==> src/rtl/snn_pkg.sv <==
// Shared types and helpers for the reward-modulated spiking layer.
package snn_pkg;

  typedef enum logic [1:0] {
    S_IDLE = 2'd0,
    S_LOAD = 2'd1,
    S_RUN  = 2'd2
  } snn_state_t;

  function automatic int wgt_max(input int unsigned wgt_w);
    return (1 << (int'(wgt_w) - 1)) - 1;
  endfunction

  function automatic int wgt_min(input int unsigned wgt_w);
    return -(1 << (int'(wgt_w) - 1));
  endfunction

  // Positive shift amounts scale up, negative ones floor-divide; result clamped to acc_w bits
  function automatic logic [63:0] snn_shift(input logic [63:0] val, input int sh,
                                            input int unsigned acc_w);
    logic [63:0] lim;
    logic [63:0] res;
    lim = (64'd1 << acc_w) - 64'd1;
    if (sh >= 0) begin
      if (sh >= 64 || (val >> (64 - sh)) != '0) res = '1;
      else res = val << sh;
    end else begin
      res = val >> (-sh);
    end
    if (res > lim) res = lim;
    return res;
  endfunction

endpackage

==> src/rtl/snn_reward_layer_neuron.sv <==
// One threshold neuron: weight bank, saturating sum, spike flag and reward update.
// SNN_LEAK_EN adds a halving potential that is cleared on each fire.
module snn_neuron
  import snn_pkg::*;
#(
  parameter int N_IN   = 4,
  parameter int IN_W   = 4,
  parameter int WGT_W  = 4,
  parameter int ACC_W  = 12,
  parameter int THRESH = 1,
  parameter int IDX_W  = (N_IN > 1) ? $clog2(N_IN) : 1
) (
  input  logic                   clk,
  input  logic                   rst,
  input  logic                   run,
  input  logic                   wr_en,
  input  logic [IDX_W-1:0]       wr_idx,
  input  logic [WGT_W-1:0]       wr_data,
  input  logic                   reward_en,
  input  logic                   reward_sign,
  input  logic [N_IN*IN_W-1:0]   in_spk,
  output logic [ACC_W-1:0]       value,
  output logic                   spike
);

  localparam int SUM_W = ACC_W + $clog2(N_IN + 1);
  localparam logic [SUM_W-1:0] SUM_MAX = {{(SUM_W-ACC_W){1'b0}}, {ACC_W{1'b1}}};
  localparam logic signed [WGT_W-1:0] W_MAX = WGT_W'(wgt_max(WGT_W));
  localparam logic signed [WGT_W-1:0] W_MIN = WGT_W'(wgt_min(WGT_W));
  localparam logic [WGT_W-1:0] W_ONE = WGT_W'(1);
  localparam logic [ACC_W-1:0] TH = ACC_W'(THRESH);

  logic signed [WGT_W-1:0] w [N_IN];
  logic [N_IN-1:0]  in_nz;
  logic [N_IN-1:0]  in_q;
  logic [SUM_W-1:0] sum_wide;
  logic [ACC_W-1:0] sum;
  logic [63:0]      term;
  logic             fire;

  always_comb begin
    sum_wide = '0;
    term     = '0;
    in_nz    = '0;
    for (int unsigned i = 0; i < N_IN; i++) begin
      term     = snn_shift(64'(in_spk[i*IN_W +: IN_W]), int'(w[i]), ACC_W);
      sum_wide = sum_wide + SUM_W'(term);
      in_nz[i] = |in_spk[i*IN_W +: IN_W];
    end
    sum = (sum_wide > SUM_MAX) ? '1 : sum_wide[ACC_W-1:0];
  end

`ifdef SNN_LEAK_EN
  logic [ACC_W-1:0] pot;
  logic [ACC_W:0]   pot_wide;

  always_comb begin
    pot_wide = {1'b0, pot >> 1} + {1'b0, sum};
    value    = pot_wide[ACC_W] ? '1 : pot_wide[ACC_W-1:0];
  end
`else
  always_comb value = sum;
`endif

  always_comb fire = (value > TH);

  always_ff @(posedge clk or posedge rst) begin
    if (rst) begin
      w     <= '{default: '0};
      in_q  <= '0;
      spike <= 1'b0;
`ifdef SNN_LEAK_EN
      pot   <= '0;
`endif
    end else begin
      if (wr_en) begin
        w[wr_idx] <= wr_data;
      end else if (reward_en) begin
        // Eligibility is last cycle's inputs paired with last cycle's fire flag
        for (int unsigned i = 0; i < N_IN; i++) begin
          if (in_q[i] && spike) begin
            if (!reward_sign && w[i] != W_MAX) w[i] <= w[i] + W_ONE;
            else if (reward_sign && w[i] != W_MIN) w[i] <= w[i] - W_ONE;
          end
        end
      end
      if (run) begin
        spike <= fire;
        in_q  <= in_nz;
`ifdef SNN_LEAK_EN
        pot   <= fire ? '0 : value;
`endif
      end else begin
        spike <= 1'b0;
        in_q  <= '0;
`ifdef SNN_LEAK_EN
        pot   <= '0;
`endif
      end
    end
  end

endmodule

==> src/rtl/snn_reward_layer.sv <==
// Reward-modulated spiking layer: weight load FSM, neuron array and argmax.
// Build option SNN_LEAK_EN enables leaky potentials inside each neuron.
module snn_reward_layer
  import snn_pkg::*;
#(
  parameter int N_IN   = 4,
  parameter int N_OUT  = 2,
  parameter int IN_W   = 4,
  parameter int WGT_W  = 4,
  parameter int ACC_W  = 12,
  parameter int THRESH = 1,
  parameter int ADDR_W = $clog2(N_IN*N_OUT),
  localparam int PRED_W = (N_OUT > 1) ? $clog2(N_OUT) : 1
) (
  input  logic                 clk,
  input  logic                 rst,
  input  logic                 write_mode,
  input  logic [N_IN*IN_W-1:0] in_spk,
  output logic [ADDR_W-1:0]    mem_addr,
  input  logic [WGT_W-1:0]     mem_data,
  input  logic                 reward_valid,
  input  logic                 reward_sign,
  output logic [N_OUT-1:0]     spike,
  output logic [PRED_W-1:0]    prediction,
  output logic                 ready
);

  localparam int K     = N_IN * N_OUT;
  localparam int IDX_W = (N_IN > 1) ? $clog2(N_IN) : 1;
  localparam logic [ADDR_W-1:0] LAST = ADDR_W'(K - 1);

  snn_state_t state, state_nxt;

  logic              cap_valid;
  logic [ADDR_W-1:0] cap_addr;
  logic              cap_last;
  logic              run;
  logic              load_wr;
  logic              reward_en;
  logic [IDX_W-1:0]  wr_idx;
  logic [ACC_W-1:0]  value [N_OUT];
  logic [ACC_W-1:0]  best_val;
  logic [PRED_W-1:0] best_idx;

  always_comb begin
    cap_last  = cap_valid && (cap_addr == LAST);
    run       = (state == S_RUN) && !write_mode;
    load_wr   = (state == S_LOAD) && !write_mode && cap_valid;
    reward_en = run && reward_valid;
    ready     = (state == S_RUN);
    wr_idx    = IDX_W'(int'(cap_addr) % N_IN);
  end

  always_ff @(posedge clk or posedge rst) begin
    if (rst) state <= S_IDLE;
    else     state <= state_nxt;
  end

  always_comb begin
    state_nxt = state;
    if (write_mode) begin
      state_nxt = S_IDLE;
    end else begin
      case (state)
        S_IDLE:  state_nxt = S_LOAD;
        S_LOAD:  if (cap_last) state_nxt = S_RUN;
        S_RUN:   state_nxt = S_RUN;
        default: state_nxt = S_IDLE;
      endcase
    end
  end

  // Memory returns data one cycle late, so the write address trails mem_addr by one
  always_ff @(posedge clk or posedge rst) begin
    if (rst) begin
      mem_addr  <= '0;
      cap_valid <= 1'b0;
      cap_addr  <= '0;
    end else if (write_mode || state != S_LOAD) begin
      mem_addr  <= '0;
      cap_valid <= 1'b0;
      cap_addr  <= '0;
    end else begin
      cap_valid <= 1'b1;
      cap_addr  <= mem_addr;
      if (mem_addr != LAST) mem_addr <= mem_addr + 1'b1;
    end
  end

  for (genvar j = 0; j < N_OUT; j++) begin : g_neuron
    logic wr_sel;

    always_comb wr_sel = load_wr && ((int'(cap_addr) / N_IN) == j);

    snn_neuron #(
      .N_IN   (N_IN),
      .IN_W   (IN_W),
      .WGT_W  (WGT_W),
      .ACC_W  (ACC_W),
      .THRESH (THRESH)
    ) u_neuron (
      .clk         (clk),
      .rst         (rst),
      .run         (run),
      .wr_en       (wr_sel),
      .wr_idx      (wr_idx),
      .wr_data     (mem_data),
      .reward_en   (reward_en),
      .reward_sign (reward_sign),
      .in_spk      (in_spk),
      .value       (value[j]),
      .spike       (spike[j])
    );
  end

  always_comb begin
    best_val = value[0];
    best_idx = '0;
    for (int unsigned j = 1; j < N_OUT; j++) begin
      if (value[j] > best_val) begin
        best_val = value[j];
        best_idx = PRED_W'(j);
      end
    end
  end

  always_ff @(posedge clk or posedge rst) begin
    if (rst)      prediction <= '0;
    else if (run) prediction <= best_idx;
    else          prediction <= '0;
  end

endmodule

==> config.mk <==
export PLATFORM = asap7
export DESIGN_NAME = snn_reward_layer
export DESIGN_NICKNAME = d
export VERILOG_FILES = /design/src/rtl/snn_pkg.sv /design/src/rtl/snn_reward_layer_neuron.sv /design/src/rtl/snn_reward_layer.sv
export SDC_FILE = /design/constraint.sdc
export NUM_CORES = 1
export LEC_CHECK = 0
export ABC_CLOCK_PERIOD_IN_PS = 2410
export BUFFER_PORTS_ARGS = -buffer_cell BUFx2_ASAP7_75t_R
export CAP_MARGIN = 20
export CORE_MARGIN = 0.5
export CORE_UTILIZATION = 40
export CORNER = TC
export CTS_CLUSTER_SIZE = 30
export DETAILED_ROUTE_END_ITERATION = 8
export SLEW_MARGIN = 20
export SYNTH_ARGS = -nofsm -noshare
export SYNTH_HDL_FRONTEND = slang
export SYNTH_SLANG_ARGS = --single-unit
==> constraint.sdc <==
# times in ps, capacitances in fF
create_clock -name clk -period 2410 [get_ports clk]
set_input_delay 723 -clock clk [delete_from_list [all_inputs] [get_ports clk]]
set_output_delay 723 -clock clk [all_outputs]
set_load 2 [all_outputs]
# Word-level counts from Yosys, hierarchy flattened
# Index checks and enable logic that the tools add are counted.
dict set report totals {
  input_bits 25
  reg_bits 48
  word_cells 287
  output_inout_bits 7
}
dict set report classes {
  n_reduce_logical 84
  mux 70
  bitwise_logic 1
  add_sub_neg 39
  n_lt_le_gt_ge 31
  shift 24
  n_eq_ne 22
}
# cell n
set op_table {}
lappend op_table {{64-bit 2-to-1 mux} 16}
lappend op_table {{4-bit by 32-bit >> shifter with 64-bit output} 16}
lappend op_table {{64-bit by 12-bit greater-than comparator with 1-bit output (second input constant)} 8}
lappend op_table {{64-bit nonzero test} 8}
lappend op_table {{4-bit by 32-bit left shift with 64-bit output} 8}
lappend op_table {{4-bit negator with 32-bit output} 8}
lappend op_table {{15-bit 2-to-1 mux} 8}
lappend op_table {{4-bit 2-to-1 mux} 26}
lappend op_table {{15-bit adder} 6}
lappend op_table {{8-bit by 4-bit subtractor with 9-bit output (first input constant)} 8}
lappend op_table {{4-bit by 8-bit >= comparator with 1-bit output (second input constant)} 8}
lappend op_table {{16-bit 2-to-1 mux} 4}
lappend op_table {{4-bit inequality test (second input constant)} 16}
lappend op_table {{4-bit by 1-bit adder with 4-bit output (second input constant)} 8}
lappend op_table {{16-bit bitwise mux} 2}
lappend op_table {{4-bit by 1-bit >= comparator with 1-bit output (second input constant)} 8}
lappend op_table {{1-bit logical AND} 32}
lappend op_table {{32-bit zero test} 1}
lappend op_table {{4-bit by 1-bit subtractor with 4-bit output (second input constant)} 8}
lappend op_table {{15-bit by 12-bit greater-than comparator with 1-bit output (second input constant)} 2}
lappend op_table {{12-bit by 1-bit greater-than comparator with 1-bit output (second input constant)} 2}
lappend op_table {{12-bit 2-to-1 mux} 2}
lappend op_table {{3-bit AND reduction} 8}
lappend op_table {{3-bit nonzero test} 8}
lappend op_table {{other kinds (20)} 50}

# Logic depth before layout (Yosys ltp)
# Gate-level depths: netlist (run 1).
dict set report logic_depth {
  depth_word 16
  mapped_depth 25
  depth_no_buf 24
}

# Modules after synthesis
# A second synthesis (run 1) with hierarchy kept.
dict set report hier_totals {
  hier_cells 1073
  hier_area_um2 121.378
}
# mod cells_per_inst n_inst area_each_um2
set by_module_without_submodules {}
lappend by_module_without_submodules {{snn_neuron at g_neuron[1].u_neuron} 493 1 55.696}
lappend by_module_without_submodules {{snn_neuron at g_neuron[0].u_neuron} 493 1 54.762}
lappend by_module_without_submodules {snn_reward_layer 87 1 10.920}

# Worst setup path after synthesis (run 1)
# Ideal clock, no wire load.
dict set report synth_path {
  path_kind {input to register}
  start {in in_spk[10]}
  end {reg prediction}
  path_buffers 1
  arrival_time_ps 1438.1
  slack_ps 963.1
  path_stages 20
  setup_time_ps 8.8
  required_ps 2401.2
  cell_sequence {BUFx2 > AND2x2 > AO21x1 > AO21x1 > AND2x2 > AO32x1 > INVx1 > FAx1 > FAx1 > FAx1 > INVx1 > MAJx2 > MAJx2 > FAx1 > INVx1 > OA211x2 > AO31x2 > OR4x1 > OA211x2 > OA31x2}
}
dict set report synth_via {
  elab_chain_len 14
  elab_cells_between_ends 29
  classes_between {4 x add/sub; 5 x order compare; 6 x shift; 10 x mux; 4 x reduce/logical}
}
# element line_no
set synth_lines {}
lappend synth_lines {{start: declaration} snn_reward_layer.sv:18} ;# input logic [N_IN*IN_W-1:0] in_spk,
lappend synth_lines {{4-bit by 32-bit >> shifter with 64-bit output} snn_pkg.sv:25} ;# if (sh >= 64 || (val >> (64 - sh)) != '0) res = '1;
lappend synth_lines {{64-bit nonzero test} snn_pkg.sv:25}
lappend synth_lines {{1-bit logical OR} snn_pkg.sv:25}
lappend synth_lines {{64-bit 2-to-1 mux} snn_pkg.sv:25}
lappend synth_lines {{64-bit 2-to-1 mux} snn_pkg.sv:24} ;# if (sh >= 0) begin
lappend synth_lines {{64-bit by 12-bit greater-than comparator with 1-bit output} snn_pkg.sv:30} ;# if (res > lim) res = lim;
lappend synth_lines {{15-bit 2-to-1 mux} snn_pkg.sv:30}
lappend synth_lines {{15-bit adder (2 in series)} snn_reward_layer_neuron.sv:47} ;# sum_wide = sum_wide + SUM_W'(term);
lappend synth_lines {{15-bit by 12-bit greater-than comparator with 1-bit output} snn_reward_layer_neuron.sv:50} ;# sum = (sum_wide > SUM_MAX) ? '1 : sum_wide[ACC_W-1:0];
lappend synth_lines {{12-bit 2-to-1 mux} snn_reward_layer_neuron.sv:50}
lappend synth_lines {{12-bit greater-than comparator (*)} snn_reward_layer.sv:120} ;# if (value[j] > best_val) begin
lappend synth_lines {{1-bit 2-to-1 mux (*)} snn_reward_layer.sv:120}
lappend synth_lines {{1-bit 2-to-1 mux (*)} snn_reward_layer.sv:129} ;# else if (run) prediction <= best_idx;
lappend synth_lines {{end signal: assignment} snn_reward_layer.sv:129}
lappend synth_lines {{end: declaration} snn_reward_layer.sv:24} ;# output logic [PRED_W-1:0] prediction,
# Mark *: on every way between the ends. The rest lies on a longest branch, timed or not.
# A chain may end at the register's enable or synchronous reset.

# Final worst setup path (run 1)
# Same ends and word-level chain as after synthesis.

==> results of run 1 <==
Yosys cell counts, types with 3 or more instances:
cell type / number / area, µm²
XNOR2x2: 27 / 4.33
AOI21x1: 18 / 2.10
BUFx6f: 5 / 0.729
OR3x1: 29 / 2.54
AO33x2: 4 / 0.583
AO22x1: 4 / 0.525
MAJx2: 9 / 1.18
AND4x2: 3 / 0.350
OR5x1: 4 / 0.467
INVx1: 124 / 5.42
AND5x1: 6 / 0.700
OA222x2: 3 / 0.525
AO32x1: 25 / 2.92
OR2x2: 20 / 1.75
AND3x1: 126 / 11.0
NAND2x1: 31 / 2.71
OR4x1: 23 / 2.35
DFFASRHQNx1: 48 / 18.2
OA31x2: 9 / 1.97
OAI21x1: 7 / 0.816
AO21x1: 151 / 13.2
AO221x1: 4 / 0.583
OA22x2: 4 / 0.583
BUFx3: 3 / 0.262
AOI211x1: 4 / 0.700
OA21x2: 24 / 2.45
OA211x2: 22 / 2.57
NOR3x1: 7 / 1.12
NOR2x1: 71 / 6.21
FAx1: 61 / 12.5
BUFx2: 52 / 3.79
AND4x1: 19 / 1.94
XOR2x2: 21 / 3.37
AND2x2: 116 / 10.1
routing by layer:
metal  vias to the layer above  track usage, %  wire [µm]
M7                           -               0          0
M6                           0               0          0
M5                           0            1.35         33
M4                          28            1.24        253
M3                         567            20.5       1470
M2                        5695            26.4       1170
M1                        3727               -          -
worst max-delay path, stage by stage:
cell and delay [ps]:
BUFx2 26, AND2x2 25, AO21x1 22, AO21x1 20, AND2x2 20, AO32x1 31
INVx1 17, FAx1 77, FAx1 114, FAx1 45, INVx1 24, MAJx2 35
MAJx2 31, FAx1 83, INVx1 39, OA211x2 49, AO31x2 25, OR4x1 38
OA211x2 37, OA31x2 24
stage by stage:
| step | hold slack (ps) | area, µm² |
|---|---|---|
| floorplan | 63.9 | 126 |
| global placement | 67.1 | 127 |
| detailed placement | 68.2 | 127 |
| CTS | 67.0 | 128 |
| global route | 68.8 | 128 |
| finish | 66.2 | 128 |
power groups by stage:
| stage | Sequential [mW] | Clock [mW] | Combinational [mW] |
|---|---|---|---|
| after floorplan | 0.0207 | 0 | 0.0810 |
| after global placement | 0.0241 | 0 | 0.0850 |
| after detailed placement | 0.0241 | 0 | 0.0853 |
| after CTS | 0.0235 | 0.0152 | 0.0855 |
| after global routing | 0.0238 | 0.0159 | 0.0896 |
| final | 0.0236 | 0.0148 | 0.0857 |
flip-flops by register name, indices dropped and copies added (netlist names):
signal and cells:
g_neuron.u_neuron.w 32, g_neuron.u_neuron.in_q 4, cap_addr 3, mem_addr 3, g_neuron.u_neuron.spike 2, state 2
cap_valid 1, prediction 1
worst paths after layout:
path                                                 from                          to  cells past startpoint
min in group asynchronous                             rst   g_neuron[1].u_neuron.w[7]                      2
worst min register to register                   state[1]                    state[0]                      1
worst min-delay path                             state[1]                    state[0]                      1
worst max-delay path                           in_spk[10]                  prediction                     20
worst max register to register  g_neuron[0].u_neuron.w[5]                  prediction                     19
max in group asynchronous                             rst  g_neuron[1].u_neuron.w[12]                      2
logic make-up after synthesis:
family,Yosys count,share of synthesized area (%)
compound gates,288,25.1
xor+xnor,48,6.20
fa+ha+maj,71,11.1
buf+inv,188,8.61
flops,48,14.6
other cells,1,0.0352
simple gates,462,34.3
cell type report:
class,count,share of cell area [%]
inverter,126,4.34
tie,48,1.64
tap,130,2.96
clock buffer,7,0.592
timing repair buffer,31,1.76
sequential,48,14.2
clock inverter,1,0.0683
multi-input combinational,869,74.4
==> metrics, run 1 <==
Final setup viols 0; htree depth 2; Top Ports 32; Setup CP Type in -> reg; register cell area after layout 18.2 µm²; latest clock arrival within the worst-skew pair 62 ps; post-DR vias/cell 7.95; Die H 18.6 µm; Final Util 41.6%; Netlist Area Pre-Place 124 µm²; outcome completed; TritonCTS Buffers 5; die area 347 µm²; CTS root buffer BUFx4; Core ar. 308 µm²; max-slew violations 0; number of global-route vias before repair 8665; count of final hold-check violations 0; Leakage Power 111 nW; post-CTS sizing 0; CTS tree done; Syn Inst Count 1106; crit path max fanout 9; Overall Power 0.124 mW; Sw Ratio 46.6%; post-layout min period 1450 ps; commonest non-fill, non-tap cell in the layout AO21x1; Hold Crit Class reg -> reg; Int Pwr 0.0661 mW; slew of the pin with the lowest slew margin 236 ps; Routed WL per cell 2.32 µm; CP Launch Type primary input; P&R area growth vs syn 3.06%; area taken by multi-input logic gates 95.3 µm²; RSZ-0062 raised after global routing no; Worst-path clk slew 29 ps; DR vias 10017; fin worst setup slack 960 ps; Hold Buf Count CTS 0; r2r setup slk 1491 ps; peak supply drop 0.273 mV; most frequent cells in the layout AO21x1 (151), AND3x1 (126), INVx1 (123); I/O Buffers 31; final cell count without fillers 1260; pwr dens 969 nW/µm²; Synthesis Warnings 1; share of layout cells above drive strength 1 27.8%; 1st-pass router iterations 4; fmax 690 MHz; postcts setup bufs 0; async set-reset flop share out of synthesis 100%; DP Worst Slack 896 ps; grt ovf 0; Max Cap Viol 0; relative slew slack 26.3%; Initial Util 40.3%; # DRC 0; Worst EP arrival 1510 ps; gp weighted congestion 0.586; # nets final 1215; row cnt 65; GRT Total Usage 10.2%; flop and latch count out of synthesis 48; ys flop type DFFASRHQNx1; Horiz. Die Dim 18.6 µm; first-pass GRT wire length 4510 µm; CTS Sinks 48; number of filler cells placed in the layout 1656; Comb power frac 69.1%; P_sw 0.0579 mW; CP Capture Type flop; Antenna diodes 0; Synth cell types 50; setup TNS 0 ps; pin count of the biggest net entering global routing 49; Avg Synthesized Cell Area 0.112 µm²; skew final 4.64 ps; Detail Route Antenna Nets 0; Clock Tree Buf Depth 2; Clock power frac 11.9%; initial DRC count 357; critical path required time 2470 ps; DP Wirelength 2280 µm; Seq/Total Area, Yosys 14.6%; final cycle utilization of the critical path 60.2%; Placed Instances 1252; final WL 2920 µm; Reg power frac 19.0%
No activity file was read; power rests on OpenSTA's default activity.
==> run 2: changes to the inputs <==
ABC_CLOCK_PERIOD_IN_PS = 1440   (was 2410)
clock period = 1440 ps   (was 2410 ps; I/O delays follow)
==> run 2 against run 1 <==
Wire length decreased by 1.1%. Total power increased by 66%. Critical path depth increased by 1. Global-route usage decreased by 0.081 points. Critical path type unchanged. First-iteration DRC count decreased by 13%. Highest routed layer unchanged. Flip-flop and latch count unchanged. Die area unchanged. Sequential share of layout area about the same. Hold slack about the same. Critical endpoint unchanged.
==> metrics, run 2 (synthesis gave the netlist of run 1 again) <==
Detail Route Antenna Nets 0 (unchanged); CP cell instances BUFx2, AND2x2, AO21x1, AO21x1, AND2x2, AO32x1, INVx1, FAx1, FAx1, FAx1, INVx1, MAJx2, MAJx2, FAx1, INVx1, OA211x2, AO31x2, OAI21x1, AOI221x1, OA211x2, OA31x2 (was BUFx2, AND2x2, AO21x1, AO21x1, AND2x2, AO32x1, INVx1, FAx1, FAx1, FAx1, INVx1, MAJx2, MAJx2, FAx1, INVx1, OA211x2, AO31x2, OR4x1, OA211x2, OA31x2); RSZ-0062 raised after global routing no (unchanged); Hold Buf Count CTS 0 (unchanged); postcts setup bufs 0 (unchanged); P_sw 0.0964 mW (was 0.0579 mW); Int Pwr 0.110 mW (was 0.0661 mW); peak supply drop 0.496 mV (was 0.273 mV); row cnt 65 (unchanged); # DRC 0 (unchanged); # nets final 1216 (was 1215); critical path required time 1486 ps (was 2470 ps); latest clock arrival within the worst-skew pair 62 ps (about the same); Top Registers g_neuron.u_neuron.w: 32 flops, g_neuron.u_neuron.in_q: 4 flops (unchanged); setup TNS 0 ps (unchanged); Worst EP arrival 1212 ps (was 1510 ps); M3 GRT Util 20.5% (unchanged); Final setup viols 0 (unchanged); relative slew slack 26.5% (was 26.3%); Core ar. 308 µm² (unchanged); 1st-pass router iterations 4 (unchanged); max-slew violations 0 (unchanged); final cycle utilization of the critical path 80.9%; CP Capture Type flop (unchanged); final WL 2890 µm (was 2920 µm); count of final hold-check violations 0 (unchanged); Initial Util 40.3% (unchanged); htree depth 2 (unchanged); Clock Tree Buf Depth 2 (unchanged); slew of the pin with the lowest slew margin 235 ps (was 236 ps); Routed WL per cell 2.29 µm (was 2.32 µm); DR vias 10005 (was 10017); pwr dens 1610 nW/µm² (was 969 nW/µm²); Setup CP Type in -> reg (unchanged); Sw Ratio 46.6% (about the same); Clock power frac 11.5% (was 11.9%); grt ovf 0 (unchanged); Max Cap Viol 0 (unchanged); Largest stage delay, worst path 117 ps (was 114 ps); CTS Sinks 48 (unchanged); pin count of the biggest net entering global routing 49 (unchanged); crit path max fanout 9 (unchanged); most frequent cells in the layout AO21x1 (151), AND3x1 (126), INVx1 (123) (unchanged); M2 global-route usage 26.1% (was 26.4%); post-place instance area 127 µm² (about the same); CTS tree done (unchanged); number of global-route vias before repair 8664 (was 8665); DP Worst Slack 215 ps (was 896 ps); initial DRC count 309 (was 357); Reg power frac 19.1% (was 19.0%); post-layout min period 1165 ps; r2r setup slk 516 ps (was 1491 ps); CP endpoint prediction (unchanged); Comb power frac 69.4% (was 69.1%); final instance area 128 µm² (about the same); Leakage Power 111 nW (about the same); P&R area growth vs syn 3.09% (was 3.06%); Hold Crit Class reg -> reg (unchanged); share of layout cells above drive strength 1 27.8% (unchanged); Antenna diodes 0 (unchanged); Largest Register g_neuron.u_neuron.w (unchanged); R2R depth 20 (was 19); first-pass GRT wire length 4500 µm (was 4510 µm); DP Wirelength 2270 µm (was 2280 µm); max reg flops 32 (unchanged); Horiz. Die Dim 18.6 µm (unchanged); Top Ports 32 (unchanged); fin worst setup slack 275 ps (was 960 ps); I/O Buffers 31 (unchanged); commonest non-fill, non-tap cell in the layout AO21x1 (unchanged); post-CTS sizing 0 (unchanged); Final Util 41.6% (about the same); outcome completed (unchanged); CP Launch Type primary input (unchanged); reg2reg start g_neuron[0].u_neuron.w[5] (unchanged); post-DR vias/cell 7.94 (was 7.95); Crit. Startpoint in_spk[10] (unchanged); CTS root buffer BUFx4 (unchanged); gp weighted congestion 0.587 (was 0.586); TritonCTS Buffers 5 (unchanged); grt peak-use layer M2 (unchanged); die area 347 µm² (unchanged); M4 Usage GRT 1.32% (was 1.24%); Worst-path clk slew 27 ps (was 29 ps); Reg-to-Reg End prediction (unchanged); skew final 4.71 ps (was 4.64 ps); Crit-path slowest cell FAx1 (unchanged); Die H 18.6 µm (unchanged); CP most frequent cell FAx1 (unchanged); fmax 858 MHz; GRT Total Usage 10.1% (was 10.2%)
[run 2: worst min-delay path by stage]
stage	slack (ps)	to	cells after the start	from
finish	66	state[0]	1	state[1]
global route	70	state[0]	1	state[1]
CTS	66	state[0]	1	state[1]
detailed placement	67	state[0]	1	state[1]
global placement	67	state[0]	1	state[1]
floorplan	64	state[0]	1	state[1]
[run 2: power by group through the flow]
stage / Clock, mW / Sequential (mW) / Combinational, mW
global route: 0.0254 / 0.0399 / 0.150
CTS: 0.0244 / 0.0393 / 0.143
global placement: 0 / 0.0404 / 0.142
floorplan: 0 / 0.0347 / 0.136
detailed placement: 0 / 0.0403 / 0.143
finish: 0.0237 / 0.0395 / 0.143
[run 2: layout make-up]
| type | count | area (µm²) |
|---|---|---|
| Clock inverter | 1 | 0.102 |
| Tie cell | 48 | 2.10 |
| Multi-Input combinational cell | 869 | 95.3 |
| Fill cell | 1661 | 180 |
| Timing Repair Buffer | 32 | 2.35 |
| Inverter | 126 | 5.55 |
| Clock buffer | 6 | 0.685 |
| Tap cell | 130 | 3.79 |
| Sequential cell | 48 | 18.2 |
[run 2: worst max-delay path, delay by kind of cell]
kind,cells,cell delay [ps]
adders and majority gates,6,397
AOI/OAI and AO/OA,9,223
buffers and inverters,4,111
and+or+nand+nor,2,46
[run 2: layer usage]
layer / routed length (µm) / vias to the layer above
M1: - / 3729
M2: 1170 / 5666
M3: 1440 / 583
M4: 246 / 27
M5: 25 / 0
M6: 0 / 0
M7: 0 / -
[run 2: metrics by stage]
| step | hold WS [ps] | instances | power [mW] |
|---|---|---|---|
| after detailed placement | 67.2 | 1253 | 0.183 |
| after floorplan | 63.9 | 1153 | 0.170 |
| after CTS | 66.2 | 1260 | 0.207 |
| after global placement | 67.1 | 1253 | 0.183 |
| final | 66.2 | 1260 | 0.207 |
| after global routing | 70.0 | 1260 | 0.215 |
==> run 3: changes to the inputs <==
ABC_CLOCK_PERIOD_IN_PS = 1032   (was 1440)
clock period = 1032 ps   (was 1440 ps; I/O delays follow)
==> run 3 against run 2 <==
Total power rose by 44%. Hold slack got worse by 2.5 ps. Flip-flop and latch count did not move. Utilization rose by 1.1 points.
==> metrics, run 3 (synthesis gave the netlist of run 1 again) <==
post-place instance area 131 µm² (was 127 µm²); Hold Buf Count CTS 0 (unchanged); Worst-path clk slew 30 ps (was 27 ps); DP Worst Slack -26.2 ps (was 215 ps); Largest stage delay, worst path 111 ps (was 117 ps); fin worst setup slack 40.1 ps (was 275 ps); initial DRC count 273 (was 309); row cnt 65 (unchanged); fmax 1010 MHz; post-CTS sizing 0 (unchanged); Setup CP Type in -> reg (unchanged); r2r setup slk 145 ps (was 516 ps); Leakage Power 116 nW (was 111 nW); Die H 18.6 µm (unchanged); postcts setup bufs 0 (unchanged); # DRC 0 (unchanged); grt ovf 0 (unchanged); pin count of the biggest net entering global routing 49 (unchanged); share of layout cells above drive strength 1 30.1% (was 27.8%); latest clock arrival within the worst-skew pair 62 ps (about the same); Hold Path Sink state[0] (unchanged); # nets final 1254 (was 1216); Antenna diodes 0 (unchanged); hold path start state[1] (unchanged); reg2reg start g_neuron[1].u_neuron.w[10] (was g_neuron[0].u_neuron.w[5]); crit-path leading delay family adder cells (unchanged); gp weighted congestion 0.598 (was 0.587); commonest non-fill, non-tap cell in the layout AO21x1 (unchanged); Top Ports 32 (unchanged); Final setup viols 0 (unchanged); peak supply drop 0.777 mV (was 0.496 mV); WL M2 1180 µm (was 1170 µm); CP most frequent cell FAx1 (unchanged); Core ar. 308 µm² (unchanged); Top Registers g_neuron.u_neuron.w: 32 flops, g_neuron.u_neuron.in_q: 4 flops (unchanged); Reg power frac 18.5% (was 19.1%); max reg flops 32 (unchanged); max-slew violations 0 (unchanged); CP Launch Type primary input (unchanged); CTS Sinks 48 (unchanged); number of global-route vias before repair 8956 (was 8664); final cycle utilization of the critical path 96.1%; Clock power frac 10.1% (was 11.5%); Reg-to-Reg End prediction (unchanged); P&R area growth vs syn 5.75% (was 3.09%); crit path max fanout 6 (was 9); pwr dens 2270 nW/µm² (was 1610 nW/µm²); post-DR vias/cell 7.98 (was 7.94); htree depth 2 (unchanged); 1st-pass router iterations 4 (unchanged); Initial Util 40.3% (unchanged); Sw Ratio 46.1% (was 46.6%); relative slew slack 27.3% (was 26.5%); slew of the pin with the lowest slew margin 233 ps (was 235 ps); Detail Route Antenna Nets 0 (unchanged); GRT Total Usage 10.5% (was 10.1%); Horiz. Die Dim 18.6 µm (unchanged); R2R depth 24 (was 20); WHS Path Cells 1 (unchanged); M4 routed WL 278 µm (was 246 µm); DP Wirelength 2380 µm (was 2270 µm); post-layout min period 992 ps; I/O Buffers 31 (unchanged); die area 347 µm² (unchanged); Int Pwr 0.160 mW (was 0.110 mW); Final Util 42.7% (was 41.6%); CTS tree done (unchanged); worst hold slack 63.7 ps (was 66.2 ps); count of final hold-check violations 0 (unchanged); Hold Crit Class reg -> reg (unchanged); Crit-path slowest cell FAx1 (unchanged); final instance area 131 µm² (was 128 µm²); skew final 6.08 ps (was 4.71 ps); TritonCTS Buffers 5 (unchanged); Routed WL per cell 2.31 µm (was 2.29 µm); M3 Wirelength 1500 µm (was 1440 µm); most frequent cells in the layout AO21x1 (151), AND3x1 (126), INVx1 (123) (unchanged); final WL 3000 µm (was 2890 µm); RSZ-0062 raised after global routing no (unchanged); crit path buf inv count 3 (was 4); first-pass GRT wire length 4640 µm (was 4500 µm); CTS root buffer BUFx4 (unchanged); number of filler cells placed in the layout 1664 (was 1661); Clock Tree Buf Depth 2 (unchanged); Comb power frac 71.4% (was 69.4%); Worst EP arrival 1038 ps (was 1212 ps); Max Cap Viol 0 (unchanged); DR vias 10353 (was 10005); CP cell instances BUFx2, AND2x2, AO21x1, AO21x1, AND2x2, AO32x1, INVx1, FAx1, FAx1, FAx1, INVx1, MAJx2, OA221x2, OA222x2, OR2x2, XNOR2x2, OA211x2, OR4x1, OR2x2, AOI211x1, OA31x2 (was BUFx2, AND2x2, AO21x1, AO21x1, AND2x2, AO32x1, INVx1, FAx1, FAx1, FAx1, INVx1, MAJx2, MAJx2, FAx1, INVx1, OA211x2, AO31x2, OAI21x1, AOI221x1, OA211x2, OA31x2); Largest Register g_neuron.u_neuron.w (unchanged); outcome completed (unchanged); P_sw 0.137 mW (was 0.0964 mW); critical path required time 1078 ps (was 1486 ps); CP Capture Type flop (unchanged)
## run 3: cell types whose count changed in the layout (fill, tap and decap cells not counted), sizes merged
| cell | delta |
|---|---|
| INV | +1 |
| BUF | +37 |
## run 3: how the worst max path moves through the flow
stage	from	to	slack, ps	cells past startpoint
final	in_spk[10]	prediction	40	21
after global routing	in_spk[10]	prediction	13	21
after CTS	in_spk[10]	prediction	40	21
after detailed placement	in_spk[10]	prediction	-26	21
after global placement	in_spk[10]	prediction	-20	21
after floorplan	in_spk[10]	prediction	4	20
## run 3: layer usage
| metal | vias up | global-route usage (%) | share of wire, % |
|---|---|---|---|
| M3 | 700 | 21.6 | 50 |
| M7 | - | 0 | 0 |
| M5 | 0 | 1.34 | 1.4 |
| M4 | 48 | 1.73 | 9.3 |
| M1 | 3806 | - | - |
| M2 | 5799 | 26.1 | 39 |
| M6 | 0 | 0 | 0 |
## run 3: power groups by stage
stage | registers (mW) | logic [mW] | clock network, mW
finish | 0.0551 | 0.212 | 0.0301
global route | 0.0556 | 0.222 | 0.0325
CTS | 0.0550 | 0.212 | 0.0308
detailed placement | 0.0564 | 0.212 | 0
global placement | 0.0564 | 0.211 | 0
floorplan | 0.0484 | 0.189 | 0
## run 3: cell type report
cell class / instances / area (µm²) / share of cell area [%]
clock inverter: 2 / 0.146 / 0.111
tap: 130 / 3.79 / 2.89
inverter: 126 / 5.55 / 4.23
multi-input combinational: 869 / 95.3 / 72.5
sequential: 48 / 18.2 / 13.8
tie: 48 / 2.10 / 1.60
clock buffer: 5 / 0.510 / 0.388
timing repair buffer: 70 / 5.79 / 4.41
## run 3: worst reg2reg max path: cells and delay by family (launching register included)
kind                       cells  stage delay, ps
AOI/OAI and AO/OA             10             273
and+or+nand+nor                6             198
adders and majority gates      4             173
DFF                            1             116
xor gates and xnor gates       2              75
buffers and inverters          2              37
## run 3: stage by stage
stage / power [mW] / std cells / TNS, ps
3_5_place_dp: 0.268 / 1291 / -26.4
4_1_cts: 0.298 / 1298 / 0
3_3_place_gp: 0.267 / 1291 / -20.0
5_1_grt: 0.310 / 1298 / 0
2_1_floorplan: 0.237 / 1153 / 0
6_report: 0.298 / 1298 / 0
